===== config.mk =====
export PLATFORM = ihp-sg13g2
export DESIGN_NAME = sort_host
export DESIGN_NICKNAME = d
export VERILOG_FILES = /design/src/rtl/sort_host.sv
export SDC_FILE = /design/constraint.sdc
export NUM_CORES = 1
export LEC_CHECK = 0
export BUFFER_PORTS_ARGS = -buffer_cell sg13g2_buf_2
export CAP_MARGIN = 10
export CORE_UTILIZATION = 30
export DETAILED_ROUTE_END_ITERATION = 8
export GPL_TIMING_DRIVEN = 0
export PLACE_DENSITY = 0.47
export SLEW_MARGIN = 15
export SYNTH_ARGS = -nofsm -noshare
export SYNTH_HDL_FRONTEND = slang
export SYNTH_SLANG_ARGS = --single-unit
export TNS_END_PERCENT = 1

===== constraint.sdc =====
create_clock -name clk -period 3.7 [get_ports clk]
set_input_delay 0.74 -clock clk [delete_from_list [all_inputs] [get_ports clk]]
set_output_delay 0.74 -clock clk [all_outputs]
set_load 0.05 [all_outputs]

===== src/rtl/sort_host.sv =====
// rtl/sort_host.sv - host controller: stream load, sorter start/done handshake, sorted readback
// Define SORT_CHECK_EN to add a sticky order_err monitor on the readback stream.
module sort_host #(
    parameter int MAX_LEN = 255
) (
    input  logic       clk,
    input  logic       rst,
    input  logic       in_valid,
    output logic       in_ready,
    input  logic [7:0] in_data,
    input  logic       in_last,
    output logic       out_valid,
    input  logic       out_ready,
    output logic [7:0] out_data,
    output logic       out_last,
    input  logic       sort_rdy,
    output logic       sort_start,
    input  logic       sort_done,
    output logic       mem_sel,
    output logic [7:0] mem_addr,
    output logic [7:0] mem_wrdata,
    output logic       mem_wren,
    input  logic [7:0] mem_rddata,
    output logic       busy,
    output logic       overflow,
    output logic       order_err
);
    typedef enum logic [3:0] {
        S_IDLE, S_LOAD, S_WR_SIZE, S_ARM, S_WAIT_RDY,
        S_SORTING, S_RD_ISSUE, S_RD_WAIT, S_OUT_HOLD
    } state_t;

    localparam logic [7:0] LP_MAX = 8'(MAX_LEN);

    state_t     r_state;
    logic       r_in_ready;
    logic [7:0] r_count;
    logic [7:0] r_k;
    logic [7:0] r_out_data;
    logic [1:0] r_cyc;
    logic       r_overflow;

    logic       w_in_hs;
    logic       w_store;
    logic       w_last_k;
    logic       w_done;

    assign w_in_hs  = in_valid && r_in_ready;
    assign w_store  = w_in_hs && (r_count < LP_MAX);
    assign w_last_k = (r_k == r_count);
    // r_cyc counts cycles since the start pulse; ignore sort_rdy until the sorter has had time to drop it
    assign w_done   = (r_state == S_SORTING) && (r_cyc >= 2'd2) && (sort_done || sort_rdy);

    assign in_ready   = r_in_ready;
    assign out_valid  = (r_state == S_OUT_HOLD);
    assign out_last   = (r_state == S_OUT_HOLD) && w_last_k;
    assign out_data   = r_out_data;
    assign sort_start = (r_state == S_WAIT_RDY) && sort_rdy;
    assign mem_sel    = (r_state == S_ARM) || (r_state == S_WAIT_RDY) || (r_state == S_SORTING);
    assign busy       = (r_state != S_IDLE);
    assign overflow   = r_overflow;

    always_comb begin
        mem_wren   = 1'b0;
        mem_addr   = 8'd0;
        mem_wrdata = 8'd0;
        if (w_store) begin
            mem_wren   = 1'b1;
            mem_addr   = r_count + 8'd1;
            mem_wrdata = in_data;
        end else if (r_state == S_WR_SIZE) begin
            mem_wren   = 1'b1;
            mem_wrdata = r_count;
        end else if (r_state == S_RD_ISSUE) begin
            mem_addr   = r_k;
        end
    end

    always_ff @(posedge clk or negedge rst) begin
        if (!rst) begin
            r_state    <= S_IDLE;
            r_in_ready <= 1'b0;
            r_count    <= 8'd0;
            r_k        <= 8'd0;
            r_out_data <= 8'd0;
            r_cyc      <= 2'd0;
            r_overflow <= 1'b0;
        end else begin
            case (r_state)
                S_IDLE, S_LOAD: begin
                    r_in_ready <= 1'b1;
                    if (w_in_hs) begin
                        if (w_store)
                            r_count <= r_count + 8'd1;
                        // the first byte of a load clears the flag left by the previous load
                        r_overflow <= ((r_state == S_LOAD) && r_overflow) || !w_store;
                        if (in_last) begin
                            r_state    <= S_WR_SIZE;
                            r_in_ready <= 1'b0;
                        end else begin
                            r_state    <= S_LOAD;
                        end
                    end
                end
                S_WR_SIZE: r_state <= S_ARM;
                S_ARM:     r_state <= S_WAIT_RDY;
                S_WAIT_RDY: begin
                    if (sort_rdy) begin
                        r_cyc   <= 2'd1;
                        r_state <= S_SORTING;
                    end
                end
                S_SORTING: begin
                    if (r_cyc != 2'd3)
                        r_cyc <= r_cyc + 2'd1;
                    if (w_done) begin
                        r_k     <= 8'd1;
                        r_state <= S_RD_ISSUE;
                    end
                end
                S_RD_ISSUE: r_state <= S_RD_WAIT;
                S_RD_WAIT: begin
                    r_out_data <= mem_rddata;
                    r_state    <= S_OUT_HOLD;
                end
                S_OUT_HOLD: begin
                    if (out_ready) begin
                        if (w_last_k) begin
                            r_state    <= S_IDLE;
                            r_count    <= 8'd0;
                            r_in_ready <= 1'b1;
                        end else begin
                            r_k     <= r_k + 8'd1;
                            r_state <= S_RD_ISSUE;
                        end
                    end
                end
                default: r_state <= S_IDLE;
            endcase
        end
    end

`ifdef SORT_CHECK_EN
    logic [7:0] r_prev;
    logic       r_order_err;

    always_ff @(posedge clk or negedge rst) begin
        if (!rst) begin
            r_prev      <= 8'd0;
            r_order_err <= 1'b0;
        end else if (r_state == S_WR_SIZE) begin
            r_order_err <= 1'b0;
        end else if ((r_state == S_OUT_HOLD) && out_ready) begin
            if ((r_k > 8'd1) && (r_out_data < r_prev))
                r_order_err <= 1'b1;
            r_prev <= r_out_data;
        end
    end

    assign order_err = r_order_err;
`else
    assign order_err = 1'b0;
`endif

endmodule


# Yosys cells after proc, flatten, opt, wreduce, memory -nomap -nowiden
# Cells that the tools add are included.
# totals
regBits	32
out_inout_bits	33
elab_cells	85
# classes
n_addsub	3
magnitude_cmp	2
n_eq_ne	18
mux	31
n_reduce_logical	24
# op_table
op	count
$mux 8	12
$pmux 4 s8	1
$pmux 8 s2	2
$add 8x1->8 const B	2
$eq 4x3->1 const B	4
$mux 4	4
$ne 2x2->1 const B	6
$eq 4x2->1 const B	2
$eq 8x8->1	1
$lt 8x8->1 const B	1
$reduce_and 4->1	2
$logic_and 1x1->1	7
$mux 1	6
$mux 2	3
$ne 2x1->1 const B	3
$reduce_and 3->1	2
$reduce_bool 2->1	3
$reduce_and 5->1	1
$eq 4x1->1 const B	1
$eq 4x4->1 const B	1
$logic_not 4->1	1
$logic_or 1x1->1	4
$pmux 2 s2	1
$reduce_bool 4->1	1
7 further kinds	7

# Longest topological paths before layout
# Gate-level depths: netlist of run 1.
# depth
word_depth	5
depth_mapped	8
mapped_depth_nobuf	7

# Worst setup path before layout of run 1
# No wires, ideal clock.
# synth_path
kind	input port to output port
start	in in_valid
end	out mem_addr[0]
t_arrival_ns	1.576
required_time_ns	2.960
setup_slack_ns	1.384
path_stages	5
path_buffers	2
path_cell_list	nand2_2 nand2b_1 buf_2 buf_2 o21ai_1
# synth_via
elab_chain_len	3
# synth_lines
element	line	source
start, declared	8	input logic in_valid,
$logic_and 1x1->1	48	assign w_in_hs = in_valid && r_in_ready;
$logic_and 1x1->1	49	assign w_store = w_in_hs && (r_count < LP_MAX);
$mux 8	67	if (w_store) begin
end, declared	20	output logic [7:0] mem_addr,
# Every way passes these cells.

# Worst setup path in the final report of run 1
# layout_path
start	reg r_count[0]
end	out mem_addr[7]
# layout_via
elab_chain_len	3
word_cells_on_any_way	4
cone_classes	1 x add/sub; 1 x order compare; 1 x mux; 1 x reduce/logical
# layout_lines
element	line	source
start, declared	37	logic [7:0] r_count;
start signal, assigned	94	r_count <= r_count + 8'd1;
$lt 8x8->1	49	
$logic_and 1x1->1	49	
$mux 8 (*)	67	
# Mark *: on every way between the ends. The rest lies on a longest branch, timed or not.

==> results of run 1 <==
-- flip-flops by register name, summed over array words and instances (netlist names) --
register / count
in_ready: 1
out_data: 8
overflow: 1
r_count: 8
r_cyc: 2
r_k: 8
r_state: 4
-- power groups by stage --
stage | registers (mW) | logic [mW] | clock network (mW)
CTS | 0.756 | 0.934 | 0.185
finish | 0.756 | 0.930 | 0.179
global route | 0.773 | 1.01 | 0.201
detailed placement | 0.762 | 0.929 | 0
global placement | 0.761 | 0.909 | 0
floorplan | 0.810 | 0.615 | 0
-- how the worst max path moves through the flow --
stage / to / from / cells past startpoint / slack [ns]
floorplan: mem_addr[0] / in_valid / 5 / 1.38
global placement: mem_addr[7] / in_valid / 7 / 1.34
detailed placement: mem_addr[7] / in_valid / 9 / 1.11
CTS: mem_addr[7] / r_count[0] / 11 / 0.92
global route: mem_addr[7] / r_count[0] / 11 / 0.72
finish: mem_addr[7] / r_count[0] / 11 / 0.93
-- routing by layer --
layer / vias up / GRT usage / wire length, microns
Metal5: - / 0 / 0
Metal4: 0 / 0 / 101
Metal3: 22 / 0.0965 / 4250
Metal2: 1000 / 0.153 / 5550
Metal1: 1137 / - / -
-- worst max-delay path, cell delays in order (launching register included) --
cell and delay [ns]:
sg13g2_dfrbpq_1 0.20, sg13g2_buf_8 0.08, sg13g2_buf_1 0.18, sg13g2_nand2_1 0.18, sg13g2_or3_1 0.26, sg13g2_nand2b_1 0.09
sg13g2_buf_2 0.10, sg13g2_buf_1 0.16, sg13g2_buf_2 0.13, sg13g2_buf_1 0.16, sg13g2_a22oi_1 0.12, sg13g2_buf_2 0.16
-- synth_stat cells, types with 3 or more instances --
cell type / number
sg13g2_dfrbpq_1: 32
sg13g2_o21ai_1: 29
sg13g2_nand3_1: 26
sg13g2_nor2_1: 20
sg13g2_inv_1: 19
sg13g2_mux2_1: 16
sg13g2_nand2_1: 13
sg13g2_a21oi_1: 9
sg13g2_xor2_1: 9
sg13g2_a22oi_1: 8
sg13g2_nand2b_1: 8
sg13g2_nor2b_1: 8
sg13g2_nor3_1: 7
sg13g2_a21o_1: 6
sg13g2_and2_1: 6
sg13g2_buf_1: 6
sg13g2_nand4_1: 6
sg13g2_xnor2_1: 5
sg13g2_nand3b_1: 4
sg13g2_nor4_2: 4
sg13g2_or4_1: 4
sg13g2_buf_2: 3
sg13g2_buf_8: 3
sg13g2_or2_1: 3
-- kinds of logic (layout without fill, tap and decap cells) --
family                 Yosys count  in the layout  synth area share
AND/OR/NAND/NOR                120            120             0.290
buffers and inverters           33            113            0.0676
multiplexers                    16             16            0.0716
AO/OA/AOI/OAI                   54             54             0.132
other                            1              1           0.00179
XOR/XNOR                        14             14            0.0501
flip-flops                      32             32             0.387
-- through the flow --
stage / hold slack [ns] / util / power [mW] / cell area [sq um] / instances
floorplan: 0.263 / - / 1.42 / 4050 / 270
finish: 0.289 / 0.366 / 1.87 / 4800 / 350
global route: 0.320 / 0.366 / 1.99 / 4800 / 350
CTS: 0.295 / 0.366 / 1.88 / 4800 / 350
detailed placement: 0.281 / 0.356 / 1.69 / 4670 / 341
global placement: 0.289 / 0.346 / 1.67 / 4540 / 324
-- area by class of cell --
type                       count  area, sq um
tie                            1         7.26
timing repair buffer          71          613
buffer                        14          171
inverter                      19          103
fill                         875         8320
sequential                    32         1570
clock buffer                   9          131
multi-input combinational    204         2200
==> impl_metrics.yaml, run 1 <==
run_status:
  status: "completed"
clock_network:
  post_cts.repair.setup_buffers: 0
  cts_tree: "done"
  cts-buffers-inserted: 9
  cts.htree.levels: 3
  clkLatencyLatePin_ns: 0.23
  cts.root.buffer_cell: "sg13g2_buf_4"
  clk_pin_slew_ns: 0.04
  cts.sink_count: 32
  cts_buffer_depth: 2
  post_cts.resized_instances: 0
  post_cts_hold_buffer_count: 0
power_and_ir_drop:
  comb_power_share: 0.498
  vdd_ir_drop_max_mv: 3.87
  switching_power_uw: 768
  cellInternalPower_mw: 1.10
  cellPowerDensity_nw_per_um2: 389
  p_clk_frac: 0.096
  seq_power_share: 0.405
  sw_frac_of_total: 0.412
  power_leakage_nw: 539
floorplanning:
  chip_height_microns: 151
  dieArea_sq_um: 22900
  nWellTaps: 0
  num_io_pins: 56
  die_width_microns: 151
  design.core.area_sq_um: 13100
  placement_rows: 30
  starting_utilization_of_the_core_area: 0.309
routing:
  drc_errors: 0
  dr.first_iter.drc_count: 123
  totalWireLength_microns: 9900
  detailedRoute.firstPassIterationCount: 4
  drt-wirelength-per-cell_microns: 28.3
  avgViaCountPerCell: 6.17
  detail-route-antenna-nets: 0
  dr_total_vias: 2159
setup_path:
  worst_r2r_path_depth: 7
  cp-end-kind: "primary output"
  setup.worst_path.start_class: "register"
  worstReg2RegStart: "r_count[0]"
  required_time_of_the_critical_path_ns: 2.96
  setup.reg_to_reg.worst_slack_ns: 2.07
  cp_data_arrival_time_ns: 2.03
  crit_type: "reg2out"
  critical_path_peak_fanout: 8
  rr_endpoint: "r_count[3]"
synthesis:
  yosys_warnings: 1
  synth.cell_area_sq_um: 4050
  yosys.area.top_type: "sg13g2_dfrbpq_1"
  post_synth_main_area_contributors: "sg13g2_dfrbpq_1 39%, sg13g2_mux2_1 7.2%, sg13g2_o21ai_1 6.5%"
  yosys_cell_types: 33
  seq_area_frac_synth: 0.387
  synthesis.instances: 270
  synthesis.area_per_instance_sq_um: 15.0
  synth.top_cell.area_share: 0.387
  synth.ff_latch_count: 32
  synth_flop_cell: "sg13g2_dfrbpq_1"
  postSynthNetCount: 293
timing:
  unrepaired_setup_endpoints_after_global_routing: "no"
  layout_setup_ws_ns: 0.927
  maxClockFrequency_mhz: 361
  drv_fanout: 0
  totalNegativeSetupSlack_ns: 0
  post-route-min-period_ns: 2.77
  worst_slew_pin_slew_ns: 0.431
  slew_headroom: 0.828
  finalSetupViolations: 0
  final-hold-violation-count: 0
  period_share: 0.750
  clock_skew_ns: 0.00794
  slew_viol_final: 0
hold_path:
  hold_depth: 1
  min-delay-path-class: "reg2reg"
  timing.hold.worst_endpoint: "r_cyc[0]"
  hp-start: "r_cyc[0]"
global_route:
  vias_in_the_first_global_route: 2265
  grt_max_degree: 9
  aggregate_global_routing_overflow: 0
  grt_pass1_wl_microns: 15600
  grt_antenna_before_repair: 0
  grt_usage: 0.0607
placement:
  port_buffers: 54
  gpl.final_weighted_congestion: 0.473
  place_ws_ns: 1.11
  dpl.hpwl_microns: 7740
final_layout:
  final_layout_size_suffix_gt1_frac: 0.229
  antenna-diode-count: 0
  layout_common_cells: "57 x sg13g2_buf_2, 32 x sg13g2_dfrbpq_1, 29 x sg13g2_o21ai_1"
  most_common_cell_after_layout_fill_and_taps_aside: "sg13g2_buf_2"
  syn2layout_area_growth_pct: 18.4
  num-nets-final: 375
flow_run:
  max_cap_violations: 0
No activity file was read; power rests on OpenSTA's default activity.
==> run 2: changes to the inputs <==
--- a/config.mk
+++ b/config.mk
@@ -10,7 +10,7 @@
 export CORE_UTILIZATION = 30
 export DETAILED_ROUTE_END_ITERATION = 8
 export GPL_TIMING_DRIVEN = 0
-export PLACE_DENSITY = 0.47
+export PLACE_DENSITY = 0.49
 export SLEW_MARGIN = 15
 export SYNTH_ARGS = -nofsm -noshare
 export SYNTH_HDL_FRONTEND = slang
==> constraint.sdc (replaced) <==
create_clock -name clk -period 2.25 [get_ports clk]
set_input_delay 0.45 -clock clk [delete_from_list [all_inputs] [get_ports clk]]
set_output_delay 0.45 -clock clk [all_outputs]
set_load 0.05 [all_outputs]
==> impl_metrics.yaml, run 2 (same netlist as run 1, synthesis figures left out) <==
power_and_ir_drop:
  switching_power_mw: 1.25
  seq_power_share: 0.406
  power_leakage_nw: 535
  cellPowerDensity_nw_per_um2: 636
  comb_power_share: 0.501
  vdd_ir_drop_max_mv: 4.93
  sw_frac_of_total: 0.409
  cellInternalPower_mw: 1.81
  p_clk_frac: 0.093
setup_path:
  cp-end-kind: "primary output"
  required_time_of_the_critical_path_ns: 1.80
  cp_data_arrival_time_ns: 1.66
  crit_type: "reg2out"
  critical_path_peak_fanout: 8
  cp_cell_sequence: "nand4_1 > or3_1 > nand2b_1 > buf_2 > buf_2 > buf_2 > buf_2 > a22oi_1 > buf_2"
  worst_r2r_path_depth: 6
  critical_path.slowest_cell: "sg13g2_dfrbpq_1"
  max_stage_delay_ns: 0.27
  setup.worst_path.start_class: "register"
  path_common_cell: "sg13g2_buf_2"
clock_network:
  cts.root.buffer_cell: "sg13g2_buf_4"
  cts.sink_count: 32
  cts_buffer_depth: 2
  clkLatencyLatePin_ns: 0.23
  cts_tree: "done"
  cts.htree.levels: 3
  clk_pin_slew_ns: 0.04
  post_cts_hold_buffer_count: 0
  cts-buffers-inserted: 9
placement:
  place_ws_ns: -0.00952
  gpl.final_weighted_congestion: 0.473
  dpl.hpwl_microns: 7610
  port_buffers: 54
floorplanning:
  dieArea_sq_um: 22900
  starting_utilization_of_the_core_area: 0.309
  placement_rows: 30
  chip_height_microns: 151
  die_width_microns: 151
  design.core.area_sq_um: 13100
  nWellTaps: 0
  num_io_pins: 56
final_layout:
  syn2layout_area_growth_pct: 19.1
  num-fill-cells: 884
  multi_input_comb_area_sq_um: 2210
  num-nets-final: 377
  final_layout_size_suffix_gt1_frac: 0.239
  most_common_cell_after_layout_fill_and_taps_aside: "sg13g2_buf_2"
  layout_common_cells: "59 x sg13g2_buf_2, 32 x sg13g2_dfrbpq_1, 29 x sg13g2_o21ai_1"
  layout.area.seq_sq_um: 1570
  antenna-diode-count: 0
timing:
  slew_headroom: 0.835
  totalNegativeSetupSlack_ns: 0
  clock_skew_ns: 0.00383
  final-hold-violation-count: 0
  drv_fanout: 0
  slew_viol_final: 0
  finalSetupViolations: 0
  unrepaired_setup_endpoints_after_global_routing: "no"
  period_share: 0.939
  maxClockFrequency_mhz: 473
  layout_setup_ws_ns: 0.137
  post-route-min-period_ns: 2.11
  worst_slew_pin_slew_ns: 0.414
global_route:
  aggregate_global_routing_overflow: 0
  grt_max_degree: 9
  vias_in_the_first_global_route: 2263
  grt_pass1_wl_microns: 15200
  grt_antenna_before_repair: 0
  grt_usage: 0.0587
flow_run:
  max_cap_violations: 0
routing:
  dr.first_iter.drc_count: 120
  detailroute.wirelength.metal3_microns: 4090
  detailedRoute.firstPassIterationCount: 4
  drt-wirelength-per-cell_microns: 27.6
  avgViaCountPerCell: 6.25
  detail-route-antenna-nets: 0
  metal4WireLength_microns: 172
  dr_total_vias: 2201
  totalWireLength_microns: 9720
  drt-metal2-wl_microns: 5460
  drc_errors: 0
hold_path:
  min-delay-path-class: "reg2reg"
  hold_depth: 1
run_status:
  status: "completed"
-- run 2: cell types whose count changed in the layout (fill, tap and decap cells not counted) --
cell,delta
sg13g2_buf_1,-1
sg13g2_buf_2,+2
sg13g2_buf_4,+1
sg13g2_nand2_1,-1
sg13g2_nand2_2,+1
-- run 2: critical path, delay by kind of cell (launching register included) --
family	cells	cell delay [ns]
buffers and inverters	5	0.61
flip-flops	1	0.27
AND/OR/NAND/NOR	3	0.45
AO/OA/AOI/OAI	1	0.09
-- run 2: worst paths after layout --
| kind | from | endpoint | slack [ns] |
|---|---|---|---|
| max | r_count[2] | mem_addr[7] | 0.14 |
| min | r_cyc[0] | r_cyc[0] | 0.30 |
| max reg2reg | r_state[1] | r_count[3] | 0.66 |
| min reg2reg | r_cyc[0] | r_cyc[0] | 0.30 |
| max in group asynchronous | rst | out_data[3] | 1.24 |
| min in group asynchronous | rst | r_cyc[0] | 0.56 |
-- run 2: per-layer routing --
| metal | track usage | share of wire | vias to the layer above |
|---|---|---|---|
| Metal1 | - | - | 1140 |
| Metal2 | 0.155 | 0.56 | 1025 |
| Metal3 | 0.0878 | 0.42 | 34 |
| Metal4 | 0 | 0.018 | 2 |
| Metal5 | 0 | 0.00021 | - |
-- run 2: power groups by stage --
stage               logic (mW)  clock network, mW  registers [mW]
CTS                       1.54              0.291            1.25
global route              1.66              0.316            1.27
detailed placement        1.53                  0            1.25
finish                    1.54              0.286            1.24
global placement          1.49                  0            1.25
floorplan                 1.01                  0            1.33
-- run 2: area by class of cell --
type                            count  area share
Inverter                           19      0.0214
Timing Repair Buffer               73       0.132
Buffer                             14      0.0353
Sequential cell                    32       0.325
Clock buffer                        9      0.0271
Multi-Input combinational cell    204       0.458
Tie cell                            1     0.00150
-- run 2: stage by stage --
stage | util | cells | power [mW] | instance area, sq um | hold slack (ns)
2_1_floorplan | - | 270 | 2.34 | 4050 | 0.263
3_3_place_gp | 0.346 | 324 | 2.74 | 4540 | 0.290
3_5_place_dp | 0.356 | 342 | 2.78 | 4670 | 0.287
4_1_cts | 0.367 | 352 | 3.08 | 4820 | 0.299
5_1_grt | 0.368 | 352 | 3.25 | 4830 | 0.312
6_report | 0.368 | 352 | 3.07 | 4830 | 0.296
-- run 2: repair_timing --
action | CTS | global route
cloned | 0 | 0
setup endpoints to repair | 11 | 8
gates resized for setup | 3 | 2
setup buffers | 1 | 0
pin swaps | 1 | 1
==> run 3: changes to the inputs <==
--- a/config.mk
+++ b/config.mk
@@ -7,6 +7,7 @@
 export LEC_CHECK = 0
 export BUFFER_PORTS_ARGS = -buffer_cell sg13g2_buf_2
 export CAP_MARGIN = 10
+export CORE_MARGIN = 20
 export CORE_UTILIZATION = 30
 export DETAILED_ROUTE_END_ITERATION = 8
 export GPL_TIMING_DRIVEN = 0
==> impl_metrics.yaml, run 3 (same netlist as run 1, synthesis figures left out) <==
global_route:
  grt_usage: 0.0549
  grt_antenna_before_repair: 0
  grt.busiest_layer: "Metal2"
  globalRoutemetal3Util: 0.0861
  grt_pass1_wl_microns: 14700
  grtUsagemetal4: 0
  vias_in_the_first_global_route: 2219
  grtUsagemetal2: 0.140
  grt_max_degree: 9
  aggregate_global_routing_overflow: 0
routing:
  totalWireLength_microns: 9870
  drt-wirelength-per-cell_microns: 27.9
  dr_total_vias: 2180
  dr.first_iter.drc_count: 128
  avgViaCountPerCell: 6.16
  detailedRoute.firstPassIterationCount: 4
  detail-route-antenna-nets: 0
  drc_errors: 0
timing:
  post-route-min-period_ns: 2.10
  maxClockFrequency_mhz: 477
  final-hold-violation-count: 0
  slew_headroom: 0.834
  finalHoldWorstSlack_ns: 0.297
  worst_slew_pin_slew_ns: 0.415
  totalNegativeSetupSlack_ns: 0
  finalSetupViolations: 0
  slew_viol_final: 0
  period_share: 0.932
  layout_setup_ws_ns: 0.152
  drv_fanout: 0
  clock_skew_ns: 0.00628
  unrepaired_setup_endpoints_after_global_routing: "no"
power_and_ir_drop:
  cellPowerDensity_nw_per_um2: 636
  power_leakage_nw: 535
  vdd_ir_drop_max_mv: 5.93
  report.power.total_mw: 3.08
clock_network:
  cts-buffers-inserted: 9
  clkLatencyLatePin_ns: 0.23
  cts_buffer_depth: 2
  clk_pin_slew_ns: 0.04
  cts.sink_count: 32
  cts.htree.levels: 3
  cts.root.buffer_cell: "sg13g2_buf_4"
  cts_tree: "done"
setup_path:
  required_time_of_the_critical_path_ns: 1.80
  critical_path_peak_fanout: 8
  worst_r2r_path_depth: 6
  cp_data_arrival_time_ns: 1.65
  crit_type: "reg2out"
  cp-end-kind: "primary output"
  setup.worst_path.start_class: "register"
final_layout:
  final_layout_size_suffix_gt1_frac: 0.237
  num-fill-cells: 880
  syn2layout_area_growth_pct: 19.3
  num-nets-final: 379
  layout.area.seq_sq_um: 1570
  antenna-diode-count: 0
  multi_input_comb_area_sq_um: 2210
  most_common_cell_after_layout_fill_and_taps_aside: "sg13g2_buf_2"
  layout_common_cells: "60 x sg13g2_buf_2, 32 x sg13g2_dfrbpq_1, 29 x sg13g2_o21ai_1"
floorplanning:
  starting_utilization_of_the_core_area: 0.309
  die_width_microns: 156
  nWellTaps: 0
  placement_rows: 30
  num_io_pins: 56
  dieArea_sq_um: 24400
  design.core.area_sq_um: 13100
  chip_height_microns: 156
hold_path:
  hold_depth: 1
  min-delay-path-class: "reg2reg"
placement:
  port_buffers: 54
  place_ws_ns: 0.0681
  dpl.hpwl_microns: 7700
  gpl.final_weighted_congestion: 0.489
flow_run:
  max_cap_violations: 0
run_status:
  status: "completed"
run 3: changes by cell type in the layout (fill, tap and decap cells not counted), sizes merged:
cell / change
buf: +2
run 3: through the flow:
stage | utilization | instance area, sq um | cells
global route | 0.369 | 4840 | 354
CTS | 0.367 | 4810 | 351
detailed placement | 0.356 | 4670 | 342
global placement | 0.346 | 4540 | 324
finish | 0.369 | 4840 | 354
floorplan | - | 4050 | 270
run 3: layer usage:
| metal | share of wire | wire length, microns |
|---|---|---|
| Metal4 | 0.022 | 219 |
| Metal3 | 0.43 | 4250 |
| Metal5 | 0.00041 | 4 |
| Metal2 | 0.55 | 5400 |
run 3: critical path, stage by stage, from the launching register on:
cell and delay (ns):
sg13g2_dfrbpq_1 0.20, sg13g2_buf_8 0.08, sg13g2_buf_2 0.13, sg13g2_nand2_2 0.10
sg13g2_or3_1 0.17, sg13g2_nand2b_1 0.06, sg13g2_buf_2 0.09, sg13g2_buf_2 0.12
sg13g2_buf_2 0.11, sg13g2_buf_2 0.13, sg13g2_a22oi_1 0.09, sg13g2_buf_2 0.15
run 3: where the power goes:
group	internal, mW	switching, mW
registers	1.08	0.165
clock network	0.146	0.147
logic	0.583	0.954
run 3: final timing paths:
kind | slack (ns) | startpoint | to
min in group asynchronous | 0.58 | rst | r_state[0]
setup reg to reg | 0.70 | r_state[0] | r_count[3]
setup / recovery | 0.15 | r_count[0] | mem_addr[7]
hold / removal | 0.30 | r_cyc[0] | r_cyc[0]
max in group asynchronous | 1.22 | rst | r_k[2]
hold reg to reg | 0.30 | r_cyc[0] | r_cyc[0]
run 3: what timing repair did:
| action | 4_1_cts | 5_1_grt |
|---|---|---|
| cloned | 0 | 0 |
| pin swaps | 0 | 2 |
| endpoints found under the setup margin | 8 | 8 |
| setup buffers | 0 | 3 |
| gates resized for setup | 4 | 0 |
| hold buffers | 0 | 0 |
run 3: layout make-up:
type	count	area share
flip-flops and latches	32	0.324
plain buffers	14	0.0353
repair buffers	75	0.134
tie cells	1	0.00150
multi-input cells	204	0.457
inverters	19	0.0214
clock buffers	9	0.0270
